===== config.mk =====
export PLATFORM = asap7
export DESIGN_NAME = cu_ifetch_seq_flat
export DESIGN_NICKNAME = d
export VERILOG_FILES = /design/src/rtl/cu_ifetch_seq_if.sv /design/src/rtl/cu_ifetch_seq.sv /design/src/flat_wrapper.sv
export SDC_FILE = /design/constraint.sdc
export NUM_CORES = 1
export LEC_CHECK = 0
export ABC_AREA = 1
export BUFFER_PORTS_ARGS = -buffer_cell BUFx2_ASAP7_75t_R
export CORE_MARGIN = 3
export CORE_UTILIZATION = 50
export CORNER = BC
export CTS_CLUSTER_SIZE = 40
export DETAILED_ROUTE_END_ITERATION = 8
export PLACE_DENSITY = 0.82
export SYNTH_ARGS = -nofsm -noshare
export SYNTH_HDL_FRONTEND = slang
export SYNTH_SLANG_ARGS = --single-unit

===== constraint.sdc =====
# times in ps, capacitances in fF
create_clock -name clk -period 470 [get_ports clk]
set_input_delay 23.5 -clock clk [delete_from_list [all_inputs] [get_ports clk]]
set_output_delay 23.5 -clock clk [all_outputs]
set_load 0.5 [all_outputs]

===== src/rtl/cu_ifetch_seq_if.sv =====
// Handshake and result bundle between the control unit, memory and the
// instruction-fetch sequencer. The slave side is the sequencer itself.
interface cu_ifetch_seq_if #(
    parameter int IW  = 32,
    parameter int CUL = 36
);
    logic            start;
    logic            flush;
    logic            mem_ready;
    logic [IW-1:0]   mem_data;
    logic [IW-1:0]   IR;
    logic            ir_valid;
    logic            busy;
    logic            fault;
    logic [3:0]      NS;
    logic [2:0]      k_sel;
    logic [CUL:0]    controlWord;

    modport slave (
        input  start,
        input  flush,
        input  mem_ready,
        input  mem_data,
        output IR,
        output ir_valid,
        output busy,
        output fault,
        output NS,
        output k_sel,
        output controlWord
    );

    modport master (
        output start,
        output flush,
        output mem_ready,
        output mem_data,
        input  IR,
        input  ir_valid,
        input  busy,
        input  fault,
        input  NS,
        input  k_sel,
        input  controlWord
    );
endinterface


===== src/rtl/cu_ifetch_seq.sv =====
// Multi-cycle instruction-fetch sequencer. Issues a fetch, waits on the
// memory ready handshake with a bounded wait count, latches the instruction
// and hands off to decode. A timeout parks the sequencer in a sticky fault
// state; flush aborts any fetch. Every output is a register so the control
// word, NS and busy drop to zero the instant reset asserts.
module cu_ifetch_seq #(
    parameter int CUL      = 36,
    parameter int IW       = 32,
    parameter int WAIT_MAX = 8,
    parameter int CNT_W    = 4
) (
    input  logic           clk,
    input  logic           reset_n,
    cu_ifetch_seq_if.slave bus
);

    typedef enum logic [2:0] {
        ST_IDLE  = 3'd0,
        ST_REQ   = 3'd1,
        ST_WAIT  = 3'd2,
        ST_LOAD  = 3'd3,
        ST_DONE  = 3'd4,
        ST_FAULT = 3'd5
    } state_t;

    // A zero WAIT_MAX means wait forever for memory.
    localparam bit                 TIMEOUT_EN = (WAIT_MAX != 0);
    localparam logic [CNT_W-1:0]   WAIT_LAST  = CNT_W'((WAIT_MAX > 0) ? (WAIT_MAX - 1) : 0);

    // Moore decode of the datapath control word. The 36 defined field bits
    // sit at [35:0] with PC_FS in the two LSBs; everything above is zero.
    function automatic logic [CUL:0] cw_of(input state_t st);
        logic [1:0] mem_cs;
        logic [1:0] size;
        logic [1:0] data_tri_sel;
        logic [1:0] pc_fs;
        logic       add_tri_sel;
        logic       ir_load;
        mem_cs       = 2'b00;
        size         = 2'b00;
        data_tri_sel = 2'b00;
        pc_fs        = 2'b00;
        add_tri_sel  = 1'b0;
        ir_load      = 1'b0;
        case (st)
            ST_REQ, ST_WAIT: begin
                mem_cs       = 2'b10;
                size         = 2'b11;
                add_tri_sel  = 1'b1;
                data_tri_sel = 2'b11;
            end
            ST_LOAD: begin
                mem_cs       = 2'b10;
                size         = 2'b11;
                add_tri_sel  = 1'b1;
                data_tri_sel = 2'b11;
                ir_load      = 1'b1;
            end
            ST_DONE: begin
                pc_fs        = 2'b01;
            end
            default: begin
                pc_fs        = 2'b00;
            end
        endcase
        return {{(CUL-35){1'b0}},
                5'b00000, 5'b00000, 5'b00000, 5'b00000,  // FS, SA, SB, DA
                1'b0, 1'b0,                              // w_reg, C0
                mem_cs,
                1'b0, 1'b0,                              // B_Sel, mem_write_en
                ir_load,
                1'b0,                                    // status_load
                size,
                add_tri_sel,
                data_tri_sel,
                1'b0,                                    // PC_sel
                pc_fs};
    endfunction

    state_t             state_r;
    state_t             state_nx_s;
    logic [CNT_W-1:0]   cnt_r;
    logic [CNT_W-1:0]   cnt_nx_s;
    logic [IW-1:0]      hold_r;
    logic [IW-1:0]      hold_nx_s;
    logic [IW-1:0]      ir_r;
    logic [IW-1:0]      ir_nx_s;
    logic               ir_valid_r;
    logic               ir_valid_nx_s;
    logic               fault_r;
    logic               fault_nx_s;
    logic [CUL:0]       cw_r;
    logic [3:0]         ns_r;
    logic               busy_r;

    // Next-state and datapath-register update rules; flush overrides all.
    always_comb begin
        state_nx_s    = state_r;
        cnt_nx_s      = cnt_r;
        hold_nx_s     = hold_r;
        ir_nx_s       = ir_r;
        ir_valid_nx_s = ir_valid_r;
        fault_nx_s    = fault_r;
        if (bus.flush) begin
            state_nx_s    = ST_IDLE;
            cnt_nx_s      = '0;
            ir_valid_nx_s = 1'b0;
            fault_nx_s    = 1'b0;
        end else begin
            case (state_r)
                ST_IDLE: begin
                    if (bus.start) begin
                        state_nx_s    = ST_REQ;
                        ir_valid_nx_s = 1'b0;
                        cnt_nx_s      = '0;
                    end else begin
                        state_nx_s    = ST_IDLE;
                    end
                end
                ST_REQ: begin
                    if (bus.mem_ready) begin
                        hold_nx_s  = bus.mem_data;
                        state_nx_s = ST_LOAD;
                    end else begin
                        cnt_nx_s   = '0;
                        state_nx_s = ST_WAIT;
                    end
                end
                ST_WAIT: begin
                    if (bus.mem_ready) begin
                        hold_nx_s  = bus.mem_data;
                        state_nx_s = ST_LOAD;
                    end else if (TIMEOUT_EN && (cnt_r == WAIT_LAST)) begin
                        state_nx_s = ST_FAULT;
                        fault_nx_s = 1'b1;
                    end else begin
                        cnt_nx_s   = cnt_r + CNT_W'(1);
                    end
                end
                ST_LOAD: begin
                    ir_nx_s       = hold_r;
                    ir_valid_nx_s = 1'b1;
                    state_nx_s    = ST_DONE;
                end
                ST_DONE: begin
                    state_nx_s = ST_IDLE;
                end
                ST_FAULT: begin
                    state_nx_s = ST_FAULT;
                    fault_nx_s = 1'b1;
                end
                default: begin
                    state_nx_s = ST_IDLE;
                end
            endcase
        end
    end

    // State, datapath registers and outputs pre-decoded from the next state.
    always_ff @(posedge clk or negedge reset_n) begin
        if (!reset_n) begin
            state_r    <= ST_IDLE;
            cnt_r      <= '0;
            hold_r     <= '0;
            ir_r       <= '0;
            ir_valid_r <= 1'b0;
            fault_r    <= 1'b0;
            cw_r       <= '0;
            ns_r       <= 4'b0000;
            busy_r     <= 1'b0;
        end else begin
            state_r    <= state_nx_s;
            cnt_r      <= cnt_nx_s;
            hold_r     <= hold_nx_s;
            ir_r       <= ir_nx_s;
            ir_valid_r <= ir_valid_nx_s;
            fault_r    <= fault_nx_s;
            cw_r       <= cw_of(state_nx_s);
            ns_r       <= (state_nx_s == ST_DONE) ? 4'b0001 : 4'b0000;
            busy_r     <= (state_nx_s != ST_IDLE) && (state_nx_s != ST_FAULT);
        end
    end

    assign bus.IR          = ir_r;
    assign bus.ir_valid    = ir_valid_r;
    assign bus.fault       = fault_r;
    assign bus.controlWord = cw_r;
    assign bus.NS          = ns_r;
    assign bus.busy        = busy_r;
    assign bus.k_sel       = 3'b000;

endmodule


===== src/flat_wrapper.sv =====
// flat-port wrapper written by rule: the top's interface ports become plain ports
module cu_ifetch_seq_flat 
#(
    parameter int CUL      = 36,
    parameter int IW       = 32,
    parameter int WAIT_MAX = 8,
    parameter int CNT_W    = 4
)
  (clk, reset_n, bus_start, bus_flush, bus_mem_ready, bus_mem_data, bus_IR, bus_ir_valid, bus_busy, bus_fault, bus_NS, bus_k_sel, bus_controlWord);
  cu_ifetch_seq_if #(.IW(IW), .CUL(CUL)) bus_i ();
  input  logic clk;
  input  logic reset_n;
  input wire logic [$bits(bus_i.start)-1:0] bus_start;
  input wire logic [$bits(bus_i.flush)-1:0] bus_flush;
  input wire logic [$bits(bus_i.mem_ready)-1:0] bus_mem_ready;
  input wire logic [$bits(bus_i.mem_data)-1:0] bus_mem_data;
  output wire logic [$bits(bus_i.IR)-1:0] bus_IR;
  output wire logic [$bits(bus_i.ir_valid)-1:0] bus_ir_valid;
  output wire logic [$bits(bus_i.busy)-1:0] bus_busy;
  output wire logic [$bits(bus_i.fault)-1:0] bus_fault;
  output wire logic [$bits(bus_i.NS)-1:0] bus_NS;
  output wire logic [$bits(bus_i.k_sel)-1:0] bus_k_sel;
  output wire logic [$bits(bus_i.controlWord)-1:0] bus_controlWord;
  assign bus_i.start = bus_start;
  assign bus_i.flush = bus_flush;
  assign bus_i.mem_ready = bus_mem_ready;
  assign bus_i.mem_data = bus_mem_data;
  assign bus_IR = bus_i.IR;
  assign bus_ir_valid = bus_i.ir_valid;
  assign bus_busy = bus_i.busy;
  assign bus_fault = bus_i.fault;
  assign bus_NS = bus_i.NS;
  assign bus_k_sel = bus_i.k_sel;
  assign bus_controlWord = bus_i.controlWord;
  cu_ifetch_seq #(.CUL(CUL), .IW(IW), .WAIT_MAX(WAIT_MAX), .CNT_W(CNT_W)) u_core (.clk(clk), .reset_n(reset_n), .bus(bus_i));
endmodule

* Word level (Yosys, flattened, before mapping) *
Index checks and enable logic that the tools add are counted.

word-level totals
  register bits = 88
  latch bits = 0
  RAM bits = 0
  memory bits (read-only) = 0
  bits of input ports = 37
  word-level logic and storage cells = 64
  memories = 0

operators by class
  $add $sub $neg = 1
  multiply operators = 0
  divide/modulo/power cells = 0
  magnitude comparators = 0
  equal/unequal tests = 15
  shifts and indexed selects = 0
  mux-type cells = 25
  bitwise logic cells = 1
  reductions and logical operators = 13

operator list
  cell                   count
  $mux W4                5
  $ne A3 B3 Y1 const B   5
  $pmux W3 S5            1
  $eq A3 B2 Y1 const B   4
  $pmux W4 S3            1
  $mux W1                11
  $mux W3                3
  $reduce_bool A3 Y1     3
  $eq A3 B1 Y1 const B   2
  $eq A3 B3 Y1 const B   2
  $reduce_and A3 Y1      2
  $reduce_and A5 Y1      1
  $add A4 B1 Y4 const B  1
  $eq A4 B3 Y1 const B   1
  $mux W2                2
  $pmux W1 S2            2
  $reduce_and A2 Y1      2
  $reduce_bool A4 Y1     1
  $logic_not A3 Y1       1
  $ne A3 B2 Y1 const B   1
  $reduce_or A3 Y1       1
  $reduce_or A2 Y1       1
  $logic_and A1 B1 Y1    1
  $not A1 Y1             1

* Depth between registers and ports, before layout *
Gate-level depths: netlist (run 1).

  word-level depth = 8
  gate-level depth with buffers = 9
  mapped depth without buffers = 8

* Least setup slack after synthesis (run 1) *
Ideal clock, no wire load.

  kind = flip-flop to flip-flop
  start point = register u_core.state_r[2]
  end point = register u_core.hold_r[14]
  library setup time = 14.6 ps
  arrival = 184.8 ps
  data required time = 455.4 ps
  path slack = 270.6 ps
  stages on the path, launching flop included = 9
  period minus slack after synthesis = 199.4 ps
  cell sequence = DFFASRHQNx1 NAND2x2 NOR2x2 OAI21x1 NOR2x2 BUFx6f BUFx12f NOR2x1 AO21x2

on the way
  cells in the longest elaborated chain, start to end = 3
  elaborated cells on any way between the ends = 4
  classes of those cells = eq/ne: 2; reduce/logical: 2

ends and longest elaborated chain
  item                                                 line                  RTL
  from (decl)                                          cu_ifetch_seq.sv:80   state_t state_r;
  from (signal assigned)                               cu_ifetch_seq.sv:172  state_r <= state_nx_s;
  $eq A3 B1 Y1 / $eq A3 B2 Y1 (equally long branches)  cu_ifetch_seq.sv:110  case (state_r)
  $reduce_or A2 Y1 (no line) *                         -
  $reduce_and A3 Y1 (no line) *                        -
  to (signal assigned)                                 cu_ifetch_seq.sv:174  hold_r <= hold_nx_s;
  to (decl)                                            cu_ifetch_seq.sv:84   logic [IW-1:0] hold_r;

Mark *: on every way between the ends. The rest lies on a longest branch, timed or not.
A chain may end at the register's enable or synchronous reset.

* Worst setup path after layout (run 1) *
  start point = register u_core.state_r[2]
  end point = register u_core.hold_r[21]

Same word-level chain as after synthesis.

==> metrics.csv, run 1 <==
metric,value,unit
LEAKAGE,28.1,nW
crit path capture type,flop,
clock root cell,BUFx2,
post-synthesis adder-cell area fraction,0,
Syn-to-layout area delta,25.8,%
aggregate negative setup slack,0,ps
vias per inst,5.48,
min Tclk post-route,289,ps
Final Max Tran Viols,0,
Crit. Startpoint,u_core.state_r[2],
cts bufs inserted,9,
pin count of the biggest net entering global routing,78,
H-Tree Depth,3,
Max clock buf depth,2,
Final WS setup,181,ps
first-pass GRT wire length,1.81,mm
final WL,1.17,mm
post-synthesis xor/xnor area fraction,0,
dpl hpwl,885,um
top post-synthesis cells by area,"DFFASRHQNx1, NOR2x1, AO21x1",
die area,270,um2
clock slew at reported path FFs,29,ps
Ys Warns,1,
multi-input combinational cell area,17.7,um2
largest family of logic cells by synthesized area,simple AND/OR/NAND/NOR gates,
crit path DAT,322,ps
status,finished clean,
worst slew pin tran,262,ps
cell area power density,13000,mW/mm2
Fin Clk Skew,5.77,ps
Clock Sinks,77,
IO Pins,116,
RePlAce Congestion,0.529,
Finished Layout Cells,662,
Layout Utilization,0.661,
sequential element share of the synthesized area,0.537,
Filler cells,528,
post-synth cell types,25,
I/O Buffers,80,
Hold Crit Start,bus_mem_ready,
Area after DPL,62.1,um2
Rel. slew slack,0.180,
Setup Crit Path Kind,flop to flop,
Max-cap violations,0,
Die H,16.4,um
DR pass1 iterations,4,
post-synthesis compound-gate area fraction,0.147,
Vias,3630,
"flops & latches, synth",77,
design area,68.5,um2
num rows,37,
synthesized area per cell,0.146,um2
CTS tree,done,
GRT overflow,0,
Synth top area share,0.537,
Design Power,0.890,mW
Tcrit/Tclk final,0.615,
per-cell routed wire length,1.77,um
register area,29.2,um2
simple-gate share of the synthesized area,0.178,
FF-to-FF Start,u_core.state_r[2],
1st-iter DRT viols,119,
unrepaired setup endpoints after global routing,false,
layout cell share with drive strength beyond 1,0.310,
vias in the first global route,3525,
Antenna diodes,0,
gr usage total,0.0527,
maximum clock frequency,3460,MHz
Worst setup SP type,flop,
Inst Count DP,580,
Placement Setup Slack,189,ps
Cells after Synth,372,
Initial Utilization,0.525,
dominant cell type by area after synthesis,DFFASRHQNx1,
NumNets Final,620,
setup violation total in the final timing report,0,
final hold slack,5.29,ps
Crit Path Max Fanout,66,
drt drc,0,
Final Hold Viols,0,
core area,104,um2
Clock Latency Late Sink,48,ps
die outline width,16.4,um
Max rail drop VDD,5780,uV
mapped cell area,54.4,um2
Hold/Removal Path Class,primary input to flop,
required time at the worst-slack endpoint,503,ps
Routed Antenna Nets,0,
worst paths after layout:
| path | end | slack [ps] | depth (start not counted) |
|---|---|---|---|
| setup / recovery | u_core.hold_r[21] | 181 | 6 |
| hold / removal | u_core.bus.fault | 5 | 4 |
| setup reg to reg | u_core.hold_r[21] | 181 | 6 |
| hold reg to reg | u_core.cnt_r[3] | 40 | 1 |
| max in group asynchronous | u_core.bus.IR[15] | 390 | 1 |
| min in group asynchronous | u_core.bus.IR[28] | 18 | 1 |
repair_timing:
action | in CTS | in global routing
hold buffers | 61 | 5
endpoints found under the hold margin | 34 | 5
setup buffers | 0 | 0
gates resized for setup | 0 | 0
Yosys cell counts:
cell type	instances
TIELOx1	1
NOR2x1	77
BUFx2	43
OAI22x1	2
INVx1	50
NOR2x2	4
AO21x2	10
DFFASRHQNx1	77
NAND3x1	4
NAND2x1	8
BUFx4f	1
INVx2	2
BUFx6f	4
OR4x1	1
AND2x4	1
BUFx3	5
NAND2x2	2
AND3x1	2
TIEHIx1	1
INVx3	1
BUFx12f	3
OAI21x1	10
AO21x1	55
NOR3x1	2
AOI21x1	6
kinds of logic (layout without fill, tap and decap cells):
logic type / after synthesis / count (layout)
buf+inv: 109 / 215
other cells: 2 / 112
compound gates: 83 / 83
simple gates: 101 / 101
flops: 77 / 77
report_power, final:
group / total, mW / switching (mW) / internal (mW)
sequential: 0.435 / 0.0626 / 0.372
clock: 0.148 / 0.0875 / 0.0605
combinational: 0.307 / 0.136 / 0.171
total: 0.890 / 0.286 / 0.604
sequential cells by signal, indices dropped and copies added (netlist names):
| register | count |
|---|---|
| u_core.hold_r | 32 |
| u_core.bus.fault | 1 |
| u_core.bus.ir_valid | 1 |
| u_core.state_r | 3 |
| u_core.bus.IR | 32 |
| u_core.bus.busy | 1 |
| u_core.cnt_r | 4 |
| u_core.bus.controlWord | 3 |
layout by cell type, fill, tap and decap left out, drive strengths merged:
master,count
TIEHI,77
INV,58
NOR3,2
AND2,1
NAND2,10
NAND3,4
TIELO,35
OAI21,10
AOI21,6
AND3,2
OR4,1
OAI22,2
DFFASRHQN,77
BUF,157
NOR2,81
AO21,65
layout make-up:
| cell class | count | share of cell area |
|---|---|---|
| well taps | 74 | 0.0315 |
| tie cells | 112 | 0.0716 |
| clock buffers | 11 | 0.0164 |
| repair buffers | 146 | 0.155 |
| multi-input cells | 184 | 0.258 |
| flip-flops and latches | 77 | 0.426 |
| clock inverters | 5 | 0.00554 |
| inverters | 53 | 0.0347 |
per-layer routing:
metal  GRT usage  vias up  wire length (um)
M5        0.0292        0               118
M6             0        0                 0
M1             -     1413                 -
M7             0        -                 0
M2        0.0958     1897               351
M4        0.0359       81               178
M3        0.0998      239               523
critical path: stages (launching register included):
cell and delay (ps):
DFFASRHQNx1 63, NAND2x2 23, NOR2x2 17, OAI21x1 24, NOR2x2 75, NOR2x1 21, AO21x2 17
Note: power is estimated with default switching activity, not from simulation.
==> run 2: changes to the inputs <==
Settings changed: ABC_AREA 1 to 0, CORE_UTILIZATION 50 to 48, PLACE_DENSITY 0.82 to 0.83.
Clock period 470 ps to 250 ps, I/O delays scaled along.
==> metrics.csv, run 2 <==
metric,value,unit,change
status,finished clean,,
multi-input combinational cell area,16.4,um2,-7.2%
Final WS setup,30.1,ps,-151 ps
Post-CTS Setup Bufs,0,,unchanged
Ys Warns,1,,unchanged
crit path DAT,254,ps,-67 ps
post-synth cell types,29,,+16%
most frequent cell after synthesis,DFFASRHQNx1,,
Placement Setup Slack,50.4,ps,-138 ps
crit-path max cell delay,65,ps,-10 ps
Cells after Synth,359,,-3.5%
die outline width,16.5,um,+0.57%
drt drc,0,,unchanged
Worst setup SP type,flop,,
top post-synthesis cells by area,"DFFASRHQNx1, OA21x2, BUFx2",,
Most used DFF post-synth,DFFASRHQNx1,,
Hold Crit Start,bus_flush,,
crit-path cells,"INVx1, OR4x1, INVx6, BUFx6f, AO21x1, BUFx2",,
sequential element share of the synthesized area,0.549,,+0.0125
pin count of the biggest net entering global routing,51,,-35%
worst flop-to-flop path endpoint,u_core.hold_r[25],,
Routed Antenna Nets,0,,unchanged
setup violation total in the final timing report,0,,unchanged
reg2reg path depth,6,,unchanged
register area,29.2,um2,unchanged
mapped cell area,53.2,um2,-2.3%
Worst Hold End,u_core.bus.ir_valid,,
Final Max Tran Viols,0,,unchanged
Filler cells,546,,+3.4%
M2 Routed Length,371,um,+5.7%
Die H,16.5,um,+0.57%
clock root cell,BUFx2,,
core area,107,um2,+3.8%
aggregate negative setup slack,0,ps,unchanged
H-Tree Depth,3,,unchanged
final WL,1.25,mm,+6.7%
"flops & latches, synth",77,,unchanged
worst reg2reg setup slack,30,ps,-151 ps
FF-to-FF Start,u_core.state_r[2],,
Clock Latency Late Sink,46,ps,about the same
RePlAce Congestion,0.522,,-1.5%
Post-synth top cells,"DFFASRHQNx1, BUFx2, INVx1",,
unrepaired setup endpoints after global routing,false,,
crit path capture type,flop,,
Hold/Removal Path Class,primary input to flop,,
synthesized area per cell,0.148,um2,+1.3%
min Tclk post-route,220,ps,-69.0 ps
most frequent cells in the layout,"BUFx2, DFFASRHQNx1, TIEHIx1",,
clock slew at reported path FFs,26,ps,-2 ps
Final Hold Viols,0,,unchanged
dominant cell type by area after synthesis,DFFASRHQNx1,,
1st-iter DRT viols,49,,-59%
Tcrit/Tclk final,0.880,,+0.265
Vias,3863,,+6.4%
IO Pins,116,,unchanged
first-pass GRT wire length,1.89,mm,+4.4%
cts bufs inserted,9,,unchanged
Synth top area share,0.549,,+0.0125
Crit Path Max Fanout,25,,-62%
Syn-to-layout area delta,33.7,%,
Max-cap violations,0,,unchanged
LEAKAGE,31.9,nW,+14%
dpl hpwl,930,um,+5.2%
Async SR Flop Fraction,1.00,,unchanged
Setup Crit Path Kind,flop to flop,,
I/O Buffers,80,,unchanged
num rows,38,,+2.7%
die area,273,um2,+1.1%
vias per inst,5.56,,+1.4%
gr usage total,0.0550,,+0.00225
slowest CP cell,DFFASRHQNx1,,
post_cts resized,0,,unchanged
Antenna diodes,0,,unchanged
routed wl M3,590,um,+13%
CTS tree,done,,
Rel. slew slack,0.708,,+0.528
Clock Sinks,77,,unchanged
worst hold path depth,5,,+1
Fin Clk Skew,3.48,ps,-2.29 ps
required time at the worst-slack endpoint,284,ps,-219 ps
"most common cell after layout, fill and taps aside",BUFx2,,
Post-CTS Hold Buffers,103,,+69%
M4 WL,169,um,-5.1%
Initial Utilization,0.495,,-0.0306
Max rail drop VDD,10300,uV,+79%
NumNets Final,651,,+5.0%
worst slew pin tran,93.5,ps,-169 ps
GRT overflow,0,,unchanged
layout cell share with drive strength beyond 1,0.425,,+0.115
per-cell routed wire length,1.80,um,+1.7%
Max clock buf depth,2,,unchanged
DR pass1 iterations,4,,unchanged
maximum clock frequency,4550,MHz,+31%
cell area power density,28300,mW/mm2,+120%
vias in the first global route,3808,,+8.0%
run 2: cell types whose count changed after synthesis, moves of 3 or more:
cell	change
NOR2x1	-46
OA21x2	+42
NAND2x1	+30
AO21x1	-23
AO21x2	-10
OAI21x1	-9
BUFx2	+7
AOI21x1	-6
NAND3x1	-4
NOR2x2	-4
AO221x1	+3
OR3x1	+3
run 2: worst max path at each step:
stage	to	startpoint	cells past startpoint	slack, ps
final	u_core.hold_r[25]	u_core.state_r[2]	6	30
after floorplan	u_core.cnt_r[0]	u_core.state_r[0]	8	63
after global routing	u_core.hold_r[25]	u_core.state_r[2]	6	23
after global placement	u_core.hold_r[21]	u_core.state_r[2]	5	55
after CTS	u_core.hold_r[31]	u_core.state_r[2]	6	34
after detailed placement	u_core.hold_r[24]	u_core.state_r[2]	6	50
run 2: metrics by stage:
stage	util	hold slack (ps)	area [um2]	power [mW]	cells
3_3_place_gp	0.575	27.4	61.8	1.59	574
6_report	0.661	4.38	71.1	2.02	695
2_1_floorplan	-	-4.40	58.0	1.43	469
3_5_place_dp	0.575	27.6	61.8	1.61	574
4_1_cts	0.660	0.154	70.9	2.02	693
5_1_grt	0.661	0.898	71.1	2.09	695
run 2: cells by family after synthesis:
group	synth area share
compound gates	0.163
xor+xnor	0.00631
buf+inv	0.141
flops	0.549
other cells	0.00165
simple gates	0.139
run 2: area by class of cell:
type | count | share of cell area
Clock buffer | 14 | 0.0203
Clock inverter | 2 | 0.00226
Inverter | 50 | 0.0318
Multi-Input combinational cell | 170 | 0.231
Sequential cell | 77 | 0.411
Tap cell | 76 | 0.0312
Tie cell | 112 | 0.0689
Timing Repair Buffer | 194 | 0.204
run 2: where the power goes:
group / internal, mW / switching [mW]
Clock: 0.135 / 0.159
Sequential: 0.743 / 0.127
Combinational: 0.506 / 0.344
run 2: metal layers:
| layer | share of wire | track usage | up-vias |
|---|---|---|---|
| M7 | 0 | 0 | - |
| M2 | 0.30 | 0.0969 | 2019 |
| M5 | 0.095 | 0.0304 | 0 |
| M1 | - | - | 1482 |
| M6 | 0 | 0 | 0 |
| M4 | 0.14 | 0.0315 | 89 |
| M3 | 0.47 | 0.111 | 273 |
run 2: critical path: cells and delay by family (launching register included):
family                 cells  cell delay, ps
buffers and inverters      4              76
flip-flops                 1              65
AND/OR/NAND/NOR            1              38
AO/OA/AOI/OAI              1              19
==> run 3: changes to the inputs <==
--- a/config.mk
+++ b/config.mk
@@ -8,5 +8,4 @@
 export ABC_AREA = 0
 export BUFFER_PORTS_ARGS = -buffer_cell BUFx2_ASAP7_75t_R
-export CORE_MARGIN = 3
 export CORE_UTILIZATION = 48
 export CORNER = BC
==> constraint.sdc (replaced) <==
# times in ps, capacitances in fF
create_clock -name clk -period 250 [get_ports clk]
set_input_delay 50 -clock clk [delete_from_list [all_inputs] [get_ports clk]]
set_output_delay 50 -clock clk [all_outputs]
set_load 0.5 [all_outputs]
==> metrics.csv, run 3 (synthesis gave the netlist of run 2 again) <==
metric,value,unit,change
status,finished clean,,
Clock Sinks,77,,unchanged
Hold/Removal Path Class,primary input to async pin,,
crit path capture type,flop,,
DR pass1 iterations,3,,-1
most frequent cells in the layout,"BUFx2, DFFASRHQNx1, TIEHIx1",,
Fin Clk Skew,4.47,ps,+0.989 ps
vias in the first global route,3256,,-14%
Die H,12.5,um,-24%
cell area power density,29500,mW/mm2,+3.9%
clock root cell,BUFx2,,
1st-iter DRT viols,82,,+67%
setup violation total in the final timing report,0,,unchanged
IO Pins,116,,unchanged
required time at the worst-slack endpoint,284,ps,about the same
Initial Utilization,0.495,,unchanged
aggregate negative setup slack,0,ps,unchanged
Setup Crit Path Kind,flop to flop,,
dpl hpwl,691,um,-26%
min Tclk post-route,202,ps,-18.2 ps
CTS tree,done,,
die area,157,um2,-43%
Final Hold Viols,0,,unchanged
core area,107,um2,unchanged
RePlAce Congestion,0.522,,about the same
Worst setup SP type,flop,,
vias per inst,5.82,,+4.7%
Routed Antenna Nets,0,,unchanged
layout cell share with drive strength beyond 1,0.309,,-0.116
Syn-to-layout area delta,19.4,%,
GRT overflow,0,,unchanged
Post-CTS Setup Bufs,0,,unchanged
post_cts resized,0,,unchanged
Filler cells,557,,+2.0%
crit path DAT,236,ps,-18 ps
Final Max Tran Viols,0,,unchanged
Max rail drop VDD,9650,uV,-6.7%
die outline width,12.5,um,-24%
I/O Buffers,80,,unchanged
NumNets Final,547,,-16%
per-cell routed wire length,1.58,um,-12%
H-Tree Depth,3,,unchanged
gr usage total,0.0741,,+0.0192
Inst Count DP,575,,+0.17%
maximum clock frequency,4960,MHz,+9.0%
Placement Setup Slack,49.1,ps,-1.29 ps
first-pass GRT wire length,1.48,mm,-22%
pin count of the biggest net entering global routing,40,,-22%
Crit Path Max Fanout,9,,-64%
Rel. slew slack,0.763,,+0.0558
"most common cell after layout, fill and taps aside",BUFx2,,
Post-CTS Hold Buffers,0,,-100%
final WL,932,um,-25%
Clock Latency Late Sink,47,ps,about the same
drt drc,0,,unchanged
num rows,38,,unchanged
Layout Utilization,0.591,,-0.0708
clock slew at reported path FFs,29,ps,+3 ps
worst slew pin tran,75.7,ps,-17.8 ps
Final WS setup,48.3,ps,+18.2 ps
cts bufs inserted,9,,unchanged
Finished Layout Cells,591,,-15%
Max-cap violations,0,,unchanged
Design Power,1.87,mW,-7.2%
Tcrit/Tclk final,0.807,,-0.0728
Max clock buf depth,2,,unchanged
Vias,3440,,-11%
Antenna diodes,0,,unchanged
unrepaired setup endpoints after global routing,false,,
LEAKAGE,27.4,nW,-14%
run 3: where the power goes:
group | internal (mW) | switching [mW] | leakage (nW)
Clock | 0.130 | 0.166 | 1.23
Combinational | 0.404 | 0.303 | 17.4
Sequential | 0.743 | 0.124 | 8.79
Total | 1.28 | 0.593 | 27.4
run 3: layout make-up:
class	count	area [um2]	share of cell area
inverter	50	2.26	0.0356
sequential	77	29.2	0.460
tap	76	2.22	0.0349
multi-input combinational	170	16.4	0.259
clock inverter	4	0.321	0.00505
clock buffer	12	1.30	0.0204
tie	112	4.90	0.0772
timing repair buffer	90	6.88	0.108
run 3: worst max-delay path: stages (launching register included):
cell	delay, ps
DFFASRHQNx1	52
BUFx3	24
INVx1	14
AND4x1	43
AO221x1	33
AO211x2	22
run 3: through the flow:
stage / cell area [um2] / hold slack, ps
finish: 63.5 / 6.54
global placement: 61.9 / 48.9
CTS: 63.5 / 5.56
global route: 63.5 / 3.14
detailed placement: 61.9 / 49.0
floorplan: 58.0 / 33.1
run 3: final timing paths:
kind                                   start                 to  slack (ps)  cells past startpoint
hold / removal                       reset_n   u_core.bus.IR[4]           7                      1
max in group asynchronous            reset_n  u_core.hold_r[17]         177                      2
setup / recovery           u_core.state_r[1]    u_core.cnt_r[2]          48                      5
setup reg to reg           u_core.state_r[1]    u_core.cnt_r[2]          48                      5
hold reg to reg             u_core.hold_r[2]   u_core.bus.IR[2]          47                      2
min in group clk            bus_mem_data[21]  u_core.hold_r[21]          12                      2
run 3: metal layers:
| metal | up-vias | wire length (um) | GRT usage |
|---|---|---|---|
| M1 | 1274 | - | - |
| M2 | 1879 | 334 | 0.164 |
| M3 | 210 | 427 | 0.139 |
| M4 | 77 | 99 | 0.0294 |
| M5 | 0 | 71 | 0.0369 |
| M6 | 0 | 0 | 0 |
| M7 | - | 0 | 0 |
